## src/rtl/seg7_scan.sv

```systemverilog
// seg7_scan: latches a 4-digit BCD value and multiplexes it onto a common-anode 7-segment display
module seg7_scan #(
  parameter int SCAN_DIV = 50000,
  parameter int GUARD = 500
) (
  input  logic        clk,
  input  logic        rst,
  input  logic [15:0] data_in,
  input  logic        load,
  input  logic [3:0]  dp_in,
  input  logic        blank_lz,
  output logic [3:0]  an,
  output logic [6:0]  seg,
  output logic        dp
);
  localparam int PW = $clog2(SCAN_DIV);
  logic [15:0]   data_q, data_d;
  logic [3:0]    sdp_q, sdp_d;
  logic [PW-1:0] presc_q, presc_d;
  logic [1:0]    idx_q, idx_d;
  logic [3:0]    an_q, an_d;
  logic [6:0]    seg_q, seg_d;
  logic          dp_q, dp_d;
  logic [3:0]    nib, lz;
  logic          wrap, guard, blank;

  function automatic logic [6:0] decode(input logic [3:0] n);
    case (n)
      4'd0: decode = 7'b1000000;
      4'd1: decode = 7'b1111001;
      4'd2: decode = 7'b0100100;
      4'd3: decode = 7'b0110000;
      4'd4: decode = 7'b0011001;
      4'd5: decode = 7'b0010010;
      4'd6: decode = 7'b0000010;
      4'd7: decode = 7'b1111000;
      4'd8: decode = 7'b0000000;
      4'd9: decode = 7'b0010000;
      default: decode = 7'b0111111;
    endcase
  endfunction

  // lz[k]: digit k and every digit above it are zero; digit 0 is never blanked
  always_comb begin
    data_d = load ? data_in : data_q;
    sdp_d = load ? dp_in : sdp_q;
    wrap = presc_q == PW'(SCAN_DIV - 1);
    presc_d = wrap ? '0 : presc_q + PW'(1);
    idx_d = wrap ? idx_q + 2'd1 : idx_q;
    nib = data_q[{idx_q, 2'b00} +: 4];
    lz[3] = data_q[15:12] == 4'd0;
    lz[2] = lz[3] && data_q[11:8] == 4'd0;
    lz[1] = lz[2] && data_q[7:4] == 4'd0;
    lz[0] = 1'b0;
    blank = blank_lz && lz[idx_q];
    guard = presc_q < PW'(GUARD);
    an_d = guard ? 4'hF : ~(4'b0001 << idx_q);
    seg_d = (guard || blank) ? 7'h7F : decode(nib);
    dp_d = guard || !sdp_q[idx_q];
  end

  always_ff @(posedge clk or posedge rst) begin
    if (rst) begin
      data_q <= '0;
      sdp_q <= '0;
      presc_q <= '0;
      idx_q <= '0;
      an_q <= 4'hF;
      seg_q <= 7'h7F;
      dp_q <= 1'b1;
    end else begin
      data_q <= data_d;
      sdp_q <= sdp_d;
      presc_q <= presc_d;
      idx_q <= idx_d;
      an_q <= an_d;
      seg_q <= seg_d;
      dp_q <= dp_d;
    end
  end

  assign an = an_q;
  assign seg = seg_q;
  assign dp = dp_q;
endmodule

```

## config.mk

```make
export PLATFORM = ihp-sg13g2
export DESIGN_NAME = seg7_scan
export DESIGN_NICKNAME = d
export VERILOG_FILES = /design/src/rtl/seg7_scan.sv
export SDC_FILE = /design/constraint.sdc
export NUM_CORES = 1
export LEC_CHECK = 0
export BUFFER_PORTS_ARGS = -buffer_cell sg13g2_buf_1
export CAP_MARGIN = 20
export CORE_MARGIN = 18
export CORE_UTILIZATION = 35
export DETAILED_ROUTE_END_ITERATION = 12
export SLEW_MARGIN = 20
export SYNTH_ARGS = -nofsm -noshare
export SYNTH_HDL_FRONTEND = slang
export SYNTH_SLANG_ARGS = --single-unit
```

## constraint.sdc

```tcl
create_clock -name clk -period 1.2 [get_ports clk]
set_input_delay 0.24 -clock clk [delete_from_list [all_inputs] [get_ports clk]]
set_output_delay 0.24 -clock clk [all_outputs]
set_load 0.01 [all_outputs]
```

==> results.txt, run 1 <==
In this run the worst path has a maximum fanout of 5. The number of buffers inserted by port buffering came out at 35. The final count of hold timing violations was 0. The total I/O pin count is 36. The post-route non-filler standard cell count is 264. The top cell types in the final layout, fill and taps aside, are 56 x sg13g2_buf_1, 49 x sg13g2_dfrbpq_1, 27 x sg13g2_inv_1.

The number of levels in the clock H-tree is 3. Across the VDD grid, the largest voltage drop is 0.007883 V. The mux contribution to synthesized area is 14.19%. The max-slew headroom at the worst pin came out at 90.28%. The ratio of total power to cell area is 665.2 mW/mm2. The average cell area after synthesis is 21.42 um2. Setup repair after global routing left no endpoint under its margin. The detailed-routing iteration count for the pre-antenna-repair pass came out at 4. The highest achievable clock rate is 0.9214 GHz.

The count of inserted tapcells is 0. The final layout contains around 280 nets. For this design the static power due to leakage is between 0.4 and 0.5 uW. The synthesized netlist devotes ~3.5% of its cell area to compound gates.

The area inside the core boundary came out at 0.01148 mm2. The largest net degree at the start of global routing came out at 9. The first global-routing pass estimated 10,060 um of wire. The count of distinct cell types in the synthesized netlist is 30.

The number of max-cap violations is 0. The number of antenna violations at the first check in global routing was 0. The root buffer cell chosen for the clock tree is sg13g2_buf_4. The flow ran to the end, and the final reports show no timing, DRC or antenna violations. The average vias per placed instance came out at 5.693. The detailed-routed wire length on Metal4 came out at between 70 and 80 um. The number of buffers created by CTS is 9. The starting utilization of the core area came out at a little over a third. The congestion estimate from routability-driven global placement came to roughly 0.5. The number of standard cells after synthesis is approximately 190. The total inserted antenna cells is 0. The clock latency on the worst-skew pair came out at 0.23 ns.

The sequential share of the synthesized area came out at 58.95%. In the detailed route, the total length drawn on Metal3 is 2879 um. The worst setup path is captured at a register.

The critical path in this run is classified as register to register. Counting every sink on the clock net gives 50. For the worst setup path, the data arrival time is 1.20 ns. The transition time at the pin with the least slew margin came out at around 0.24 ns.

Wires add up to between 5000 and 6000 um. The die height is 145.0 um. The number of cells after detailed placement came out at 249. The maximum count of clock buffers along a single path is 2. The required arrival time at the worst endpoint is approximately 1.3 ns.

The leading cell type in the layout, fill and taps excluded is sg13g2_buf_1. The remaining antenna violation count came out at 0. The total half-perimeter wirelength after legalization and detailed placement is 4658 um.

The clock skew is a little under 0.005 ns. The number of max-fanout violations in the final report is 0. The worst hold path belongs to the class input port to register. The routed length on Metal2 came out at about 3000 um. For this run, the number of Yosys warnings is 1. Measured on the finished design, the core utilization comes to roughly 40%.

The full die area came out at 0.02101 mm2. The max-slew violation count came out at 0. The number of cell rows is 28. The via count of the first global-routing pass came to 1,633.

The highest metal layer carrying signal wires in the routed design is Metal4. Summing the areas of all and, or, nand and nor instances in the mapped netlist gives 12.88% of the synthesized area. The post-synthesis to final-layout area growth came out at 13.80%.

The post-route netlist has 8.712% of its cells at a drive strength greater than 1. The average wire per cell in the routed design is 22.63 um. The final-layout setup total negative slack came out at 0 ns. The clock tree from TritonCTS is done. The dominant combinational cell family by area after synthesis is multiplexers. The clock transition time at the flip-flop clock pins of the worst setup and hold paths is 0.05 ns. The clock period could shrink to between 1 and 1.5 ns. In this run, synthesis produced a sequential element count of 50. The synthesized-area fraction occupied by xor and xnor cells came out at under 10%. The total via count after detailed routing is 1,503. Across every metal layer, demand over resource in global routing totals about 4.2%. Setup violations remaining at the end of the flow were counted as 0. The final critical-path share of the clock period came out at roughly nine tenths. The post-route DRC violation count is 0. The violation count after the first detailed-route iteration came out at 76. In this run the post-CTS setup repair buffer count came out at 0.

The total overflow left after global routing is 0. Synthesis produced a netlist with a net count of 218. STA classifies the critical path startpoint as a register. The cell area that synthesis handed to floorplanning was 0.004155 mm2. The die span in x is 145.0 um.
final timing paths:
| kind | from | end | slack [ns] | depth (start not counted) |
|---|---|---|---|---|
| max | presc_q[3] | idx_q[1] | 0.11 | 6 |
| min | dp_in[2] | sdp_q[2] | 0.19 | 2 |
| max reg2reg | presc_q[3] | idx_q[1] | 0.11 | 6 |
| min reg2reg | presc_q[3] | presc_q[3] | 0.29 | 1 |
| max in group asynchronous | rst | data_q[0] | 0.61 | 4 |
| min in group asynchronous | rst | presc_q[8] | 0.28 | 2 |
synthesized netlist by cell type:
master,count,area [um2]
sg13g2_buf_2,5,45.36
sg13g2_a21oi_1,6,54.43
sg13g2_or2_1,4,36.29
sg13g2_dfrbpq_1,50,2449
sg13g2_nand3_1,6,54.43
sg13g2_buf_8,1,23.59
sg13g2_nor4_2,1,21.77
sg13g2_mux4_1,5,190.5
sg13g2_buf_1,2,14.52
sg13g2_o21ai_1,4,36.29
sg13g2_or4_1,2,29.03
sg13g2_mux2_1,22,399.2
sg13g2_inv_1,22,119.8
sg13g2_xnor2_1,10,145.2
sg13g2_and2_1,5,45.36
sg13g2_nor2_1,9,65.32
sg13g2_a221oi_1,2,29.03
sg13g2_nand2_2,2,21.77
sg13g2_xor2_1,6,87.09
sg13g2_nor2b_1,2,18.14
sg13g2_a21oi_2,1,14.52
sg13g2_nand2_1,11,79.83
sg13g2_and4_1,1,14.52
sg13g2_a22oi_1,1,10.85
sg13g2_nor4_1,3,32.66
sg13g2_and4_2,1,16.33
sg13g2_nand2b_1,3,27.22
sg13g2_nand3b_1,1,12.70
sg13g2_nand4_1,3,32.66
sg13g2_nor3_1,3,27.22
power by group:
group | switching (uW) | internal [uW]
Combinational | 77.8 | 94.4
Sequential | 30.2 | 2290
Clock | 361 | 291
Total | 469 | 2680
kinds of logic after synthesis:
logic type	Yosys count
AND/OR/NAND/NOR	57
flip-flops	50
buffers and inverters	30
multiplexers	27
XOR/XNOR	16
AO/OA/AOI/OAI	14
worst max-delay path, stage by stage, from the launching register on:
cell and delay, ns:
sg13g2_dfrbpq_1 0.21, sg13g2_and4_2 0.22, sg13g2_nand2_2 0.07, sg13g2_nor4_2 0.16
sg13g2_buf_2 0.15, sg13g2_nand2_2 0.06, sg13g2_xnor2_1 0.09
metal layers:
layer	vias up	track usage, %
Metal4	0	0
Metal5	-	0
Metal3	12	7.053
Metal1	841	-
Metal2	650	10.25
final cells by class:
class	instances	area, um2
inverter	22	121.6
multi-input combinational	114	1502
timing repair buffer	63	489.9
fill	713	6753
clock buffer	9	130.6
sequential	50	2451
clock inverter	6	32.66
what timing repair did:
action                     4_1_cts  5_1_grt
hold buffers                     0        0
setup endpoints to repair        0        1
gates resized for setup          0        1
sequential cells by signal, summed over array words and instances (netlist names):
name,count
seg,7
data_q,16
dp,1
sdp_q,4
presc_q,16
an,4
idx_q,2
through the flow:
step           setup slack, ns  power [uW]  hold slack, ns  area, um2
3_3_place_gp            0.1087        2523          0.2775       4563
3_5_place_dp           0.08007        2525          0.2812       4563
2_1_floorplan           0.1156        2461          0.2669       4157
4_1_cts                0.04693        3174          0.1790       4727
5_1_grt               0.009438        3261          0.1614       4728
6_report                0.1147        3145          0.1919       4728
No activity file was read; power rests on OpenSTA's default activity.
==> run 2, diff against run 1 <==
ABC_AREA = 1   (was default)
==> run 2 against run 1 <==
Compared with the run above:
- critical path depth rose by 6
- clock-buffer cell count unchanged
- largest power group unchanged
- first-iteration DRC count is 13% lower
- hold slack worse by 0.024 ns
- wire length rose by 6.6%
- sequential share of layout area down 0.60 points
- final area is 1.7% higher
- worst setup slack got worse by 0.065 ns
- global-route usage up 0.11 points
==> results.txt, run 2 <==
The number of stages on the worst hold path came out at 3. The number of cell rows is 28. The critical path start-end classification is register to register. The worst register-to-register path begins at idx_q[0]. Among all stages on the critical path, the largest delay is contributed by sg13g2_dfrbpq_2. The startpoint of the tightest hold check path is data_in[11]. The count of inserted tapcells came out at 0. The max-slew violation count is 0. The routed length on Metal2 came out at 3229 um. The number of max-fanout violations in the final report is 0. Summed over all cells, the static leakage comes to 0.4308 uW. Summed over all layers, the routed wires come to 6369 um. Together, buffers and inverters on the worst path number 4. The post-synthesis to final-layout area growth came out at 17.62%.

The max-slew headroom at the worst pin came out at between 90 and 100%. The ratio of total power to cell area is 649.5 mW/mm2. Summed over all instances, the cell type with the most area after synthesis is sg13g2_dfrbpq_1.

CTS placed an instance of sg13g2_buf_4 at the clock tree root. The largest net degree at the start of global routing is 9. STA classifies the critical path startpoint as a register.

The cell area after placement came out at roughly 0.0045 mm2. TritonCTS built the clock tree. The total inserted antenna cells came out at 0.

The starting utilization of the core area came out at 35.92%. The via count of the first global-routing pass came out at 1,864. The count of distinct cell types in the synthesized netlist is 22.

The sum of Metal3 wire segment lengths after detailed routing is about 3000 um. The number of nets in the layout came out at about 340. The final count of hold timing violations is 0. The most used flip-flop cell after synthesis is sg13g2_dfrbpq_1. The first-pass GRT wire length is 10,410 um. In the layout the commonest cells are 59 x sg13g2_buf_1, 52 x sg13g2_inv_1, 42 x sg13g2_dfrbpq_1.

The worst path uses 95.90% of the clock period. For this run, the number of Yosys warnings is 1. The remaining antenna violation count is 0. The average wire per cell in the routed design is 20.16 um. The worst hold slack after final layout is 0.1675 ns. The post-route DRC violation count came out at 0. The maximum vdd drop came out at 0.01004 V. The slack of the worst reg-to-reg path is ~0.049 ns. Port buffering added 35 buffers.

The number of levels in the clock H-tree came out at 3. The category of cells accounting for the largest share of critical-path delay is simple AND/OR/NAND/NOR gates. The total half-perimeter wirelength after legalization and detailed placement is 5029 um. The number of standard cells after synthesis came out at 238. Cells with a size suffix above 1 make up 14.24% of the layout. The detailed-routing iteration count for the pre-antenna-repair pass came out at 4. The pre-CTS setup slack came out at -0.02018 ns. The total routing usage reported by global routing came out at 4.337%.

The top cell type's share of synthesized area came out at 59.92%. The total I/O pin count came out at 36. The flow ran to the end, and the final reports show no timing, DRC or antenna violations. The detailed-routed wire length on Metal4 is 79 um. The highest cell delay on the worst timing path is 0.21 ns.

The post-route cell area is around 0.0048 mm2. The most numerous cell in the Yosys netlist is sg13g2_dfrbpq_1. The class of the tightest hold or removal check is input port to register. The cell depth of the worst flop-to-flop path came out at 12. The sequential share of the synthesized area came out at 59.92%. The top metal layer carrying routed signals is Metal4. Setup violations remaining at the end of the flow were counted as 0. For this run, the share of the core covered by cells in the final layout is 42.25%. The number of nets handed over by synthesis was 262. Clock-pin slew was measured on the worst setup and hold paths at 0.05 ns. Ranked by instance count, the synthesized netlist is headed by 50 x sg13g2_dfrbpq_1, 49 x sg13g2_inv_1, 30 x sg13g2_nand2_1. The endpoint of the worst hold path is data_q[11]. Setup repair after global routing could not meet its margin everywhere.

The die span in x is 144.1 um. The residual overflow from global routing came out at 0. The final weighted congestion in routability-driven placement came out at 0.4840. The number of antenna violations at the first check in global routing came out at 0.

The synthesized flop and latch total is 50. In this run the worst path has a maximum fanout of 4. The floorplan step defined a die boundary enclosing 0.02076 mm2. The total via count after detailed routing came out at around 1.7k.

Between clock sinks in the finished design, the worst skew comes to 0.007021 ns. The required arrival time at the worst endpoint is 1.31 ns. After synthesis, the mean cell area works out to 17.18 um2. From bottom edge to top edge, the die measures 144.1 um.

The endpoint arrival time on the critical path is approximately 1.3 ns. The endpoint identified for the worst register-to-register timing path is seg[3]. In the post-synthesis netlist, the biggest area contributors are sg13g2_dfrbpq_1 60%, sg13g2_inv_1 6.5%, sg13g2_nand2_1 5.3%. Max-cap violations in this run came to 0. The post-route worst setup slack came out at 0.04924 ns. The cell area after synthesis came out at 0.004088 mm2. The area inside the core boundary came out at 0.01138 mm2.

Leaving out fill and tap cells, the most frequent cell in the layout is sg13g2_buf_1. The critical path goes through inv_1, nor2_2, nand2_1, o21ai_1, nor2_2, inv_2, nor2_2, inv_1, a21oi_1, inv_2, nor2b_2, and2_1. The number of clock sinks came out at 50.

The number of buffers created by CTS came out at 9. STA classifies the critical path endpoint as a register. The highest achievable clock rate came out at between 0.8 and 0.9 GHz. The violation count after the first detailed-route iteration is 66.

The cell repeated most along the worst path is sg13g2_nor2_2. The minimum period implied by the final worst setup slack is roughly 1.2 ns. At the later pin of the worst-skew pair, clock insertion delay measures 0.23 ns. After detailed routing, the number of vias per cell comes to around 5.5.

For the pin with the worst max-slew slack, the measured transition is 0.1930 ns. The hold buffer count at cts is 0. The maximum count of clock buffers along a single path is 2.
run 2: cell types whose count changed after synthesis, sizes merged, moves of 6 or more:
cell,change
nand2,+18
mux2,-10
inv,+28
a21oi,+6
nor2,+10
o21ai,+12
run 2: area by class of cell:
| class | instances | area (um2) |
|---|---|---|
| fillers | 702 | 6572 |
| multi-input cells | 135 | 1395 |
| clock buffers | 9 | 130.6 |
| inverters | 50 | 279.4 |
| flip-flops and latches | 50 | 2464 |
| clock inverters | 6 | 32.66 |
| repair buffers | 66 | 506.2 |
run 2: logic make-up after synthesis:
family | after synthesis | share of synthesized area, %
XOR/XNOR | 8 | 2.841
flip-flops | 50 | 59.92
buffers and inverters | 53 | 7.235
AO/OA/AOI/OAI | 34 | 7.763
multiplexers | 12 | 5.326
AND/OR/NAND/NOR | 81 | 16.91
run 2: worst max-delay path by stage:
stage	from	to	slack [ns]	depth (start not counted)
floorplan	presc_q[0]	presc_q[15]	0.01	8
global placement	idx_q[1]	seg[3]	0.06	10
detailed placement	idx_q[0]	seg[3]	-0.02	11
CTS	idx_q[1]	seg[3]	0.01	10
global route	idx_q[0]	seg[3]	-0.07	12
finish	idx_q[0]	seg[3]	0.05	12
run 2: timing repair:
action                                  CTS  global route
hold endpoints to repair                  0             0
gates resized for setup                   4            20
setup buffers                             1             5
endpoints found under the setup margin    1             8
gates cloned                              0             0
run 2: through the flow:
step	power (uW)	instances	TNS [ns]
5_1_grt	3229	316	-0.07779
3_3_place_gp	2494	295	0
2_1_floorplan	2434	238	0
3_5_place_dp	2497	295	-0.02018
4_1_cts	3131	311	0
6_report	3123	316	0
run 2: worst register-to-register path, delay by kind of cell (launching register included):
family          cells  stage delay, ns
compound gates      2            0.16
buf+inv             4            0.25
flops               1            0.21
simple gates        6            0.42
run 2: per-layer routing:
metal	GRT usage (%)	vias to the layer above
Metal4	0	0
Metal2	10.09	755
Metal3	7.546	23
Metal1	-	953
Metal5	0	-
run 2: where the power goes:
group / internal, uW / switching (uW)
Clock: 291 / 352
Combinational: 75.5 / 88.4
Sequential: 2290 / 23.4
==> run 3, diff against run 2 <==
CORE_UTILIZATION = 50   (was 35)
PLACE_DENSITY = 0.76   (was default)
==> run 3 against run 2 <==
Compared with the run above:
- sequential cell count did not move
- power fell by 0.12%
- via count fell by 1.3%
- core utilization rose by 19 points
- cell count fell by 1.6%
- worst setup slack got worse by 0.033 ns
- sequential power barely moved
- fmax fell by 2.8%
- critical path depth fell by 3
- wire length fell by 2.4%
- final area fell by 1.1%
==> results.txt, run 3 (synthesis results as in run 2) <==
The flow ran to the end, and the final reports show no timing, DRC or antenna violations. Using the TritonRoute via totals, the vias-per-cell ratio works out to approximately 5.5. At the worst endpoint, the required time is 1.31 ns.

The die height came out at 126.4 um. In the final layout, flip-flops and latches occupy 0.002460 mm2. The signal on the critical path passes through nand2_2, nor3_2, nand4_1, buf_4, nor3_2, nand4_1, nand2_1, nand2_1, nor2b_1. The number of nets in the layout is 331. Row generation in the floorplan step produced 23 rows. The number of antenna violations at the first check in global routing is 0. In this run the horizontal extent of the chip is 126.4 um. The clock skew came out at roughly 0.005 ns. The maximum vdd drop came out at between 0.006 and 0.007 V.

The clock transition time at the flip-flop clock pins of the worst setup and hold paths is about 0.050 ns. The worst path buffer plus inverter count is 1. In this run the tightest slew margin relative to its limit is 90.92%.

The number of placed instances, taps included, is 291. At the end of the flow the core is filled with cells to 60.92%. The first-pass GRT wire length is around 10,000 um.

Setup repair after global routing could not meet its margin everywhere. The final total power is 3119 uW. STA classifies the critical path endpoint as a register.

The residual overflow from global routing came out at 0. The critical-path cell with the highest stage delay is sg13g2_dfrbpq_2. Summing all multi-input logic gate instances after layout gives 0.001393 mm2. The post-route non-filler standard cell count came out at 311. The startpoint class of the critical path is a register. The total half-perimeter wirelength after legalization and detailed placement came out at 4943 um. The area inside the core boundary came out at 0.007804 mm2.

The average wire per cell in the routed design is 19.98 um. The max-slew violation count is 0. The hold buffer count at cts is 0. The number of max-cap violations is 0. On the critical path the largest part of the delay comes from simple AND/OR/NAND/NOR gates. The remaining antenna violation count is 0.

The minimum period implied by the final worst setup slack is 1.184 ns. From synthesis to final layout, the design area changed by 16.29%. The count of inserted tapcells is 0. The clock root buffer master is sg13g2_buf_4. The ratio of total power to cell area is 656.2 mW/mm2. At the pin with the least slew margin, the transition time is about 0.23 ns. The violation count after the first detailed-route iteration is about 120. The count of filler cells inserted in the layout came out at ~410. The number of buffers created by CTS is 9. Buffers placed on the I/O ports in this run total 35. In this run the worst path has a maximum fanout of 3.

The largest net degree at the start of global routing is 9. The total inserted antenna cells is 0. At the placement stage, the worst setup path has a slack of -0.02143 ns.

Setup violations remaining at the end of the flow were counted as 0. The starting utilization of the core area is 52.38%. The highest cell delay on the worst timing path came out at 0.21 ns. The clock latency on the worst-skew pair came out at approximately 0.23 ns. The final count of hold timing violations came to 0. The analysis attributes to cell leakage a power of 0.2111 uW. The class of the tightest hold or removal check is input port to register. The total via count after detailed routing is 1,708. In the layout the commonest cells are 58 x sg13g2_buf_1, 50 x sg13g2_inv_1, 44 x sg13g2_dfrbpq_1. The number of levels in the clock H-tree came out at 3. The final critical-path share of the clock period is 98.66%.

The post-route DRC violation count is 0. The total I/O pin count came out at 36. The critical path start-end classification is register to register. Of the cells placed in the final design, the portion with a size suffix greater than 1 is 12.86%. Global routing used 5.908% of the available tracks. The congestion estimate from routability-driven global placement came to 0.4977. The clock tree from TritonCTS is done.

The detailed-routing iteration count for the pre-antenna-repair pass is 4. The full die area came out at 0.01598 mm2. After layout, the worst setup slack is ~0.016 ns. The highest achievable clock rate is ~0.84 GHz.

The maximum count of clock buffers along a single path came out at 2. The number of max-fanout violations in the final report was 0. The via count of the first global-routing pass came out at 1,784. The number of clock sinks is 50.

STA puts the critical path data arrival time at 1.29 ns. For this block, the routed nets add up to around 6200 um of wire. The final-layout setup total negative slack came out at 0 ns. The library cell used most frequently in the layout, excluding fill and tap cells, is sg13g2_buf_1.
-- run 3: changes by cell type in the layout (fill, tap and decap cells not counted), sizes merged --
| cell | delta |
|---|---|
| buf | -5 |
-- run 3: final timing paths --
kind	cells after the start	end	start	slack, ns
min reg2reg	1	presc_q[0]	presc_q[0]	0.27
max in group asynchronous	4	data_q[0]	rst	0.60
min in group asynchronous	2	idx_q[0]	rst	0.26
min	3	data_q[14]	data_in[14]	0.16
max	9	presc_q[15]	presc_q[0]	0.02
max reg2reg	9	presc_q[15]	presc_q[0]	0.02
-- run 3: area by class of cell --
cell class / count / share of cell area, %
Inverter: 50 / 5.954
Clock buffer: 9 / 2.748
Multi-Input combinational cell: 135 / 29.31
Sequential cell: 50 / 51.76
Timing Repair Buffer: 61 / 9.542
Clock inverter: 6 / 0.6870
-- run 3: repair_timing --
action                     CTS  global route
cloned                       0             0
pin swaps                    1             1
resized for setup            3            19
setup buffers                4             1
setup endpoints to repair    2             8
-- run 3: power by group --
part | total (uW) | switching, uW | internal, uW
Sequential | 2320 | 24.7 | 2290
Clock | 639 | 348 | 291
Combinational | 164 | 90.1 | 73.7
Total | 3120 | 462 | 2660
-- run 3: worst min-delay path, cell delays in order --
cell and delay [ns]:
sg13g2_buf_1 0.05, sg13g2_nand2_1 0.04, sg13g2_o21ai_1 0.04
-- run 3: layer usage --
metal / GRT usage [%] / wire length (um) / part of all wire, % / vias to the layer above
Metal1: - / - / - / 947
Metal5: 0 / 0 / 0 / -
Metal3: 9.257 / 2927 / 47 / 20
Metal4: 0 / 78 / 1.3 / 0
Metal2: 15.09 / 3208 / 52 / 741
-- run 3: per-stage QoR --
| step | hold WS (ns) | instance area (um2) |
|---|---|---|
| detailed placement | 0.2730 | 4478 |
| global placement | 0.2690 | 4478 |
| floorplan | 0.2580 | 4090 |
| finish | 0.1631 | 4754 |
| global route | 0.1481 | 4754 |
| CTS | 0.1506 | 4687 |
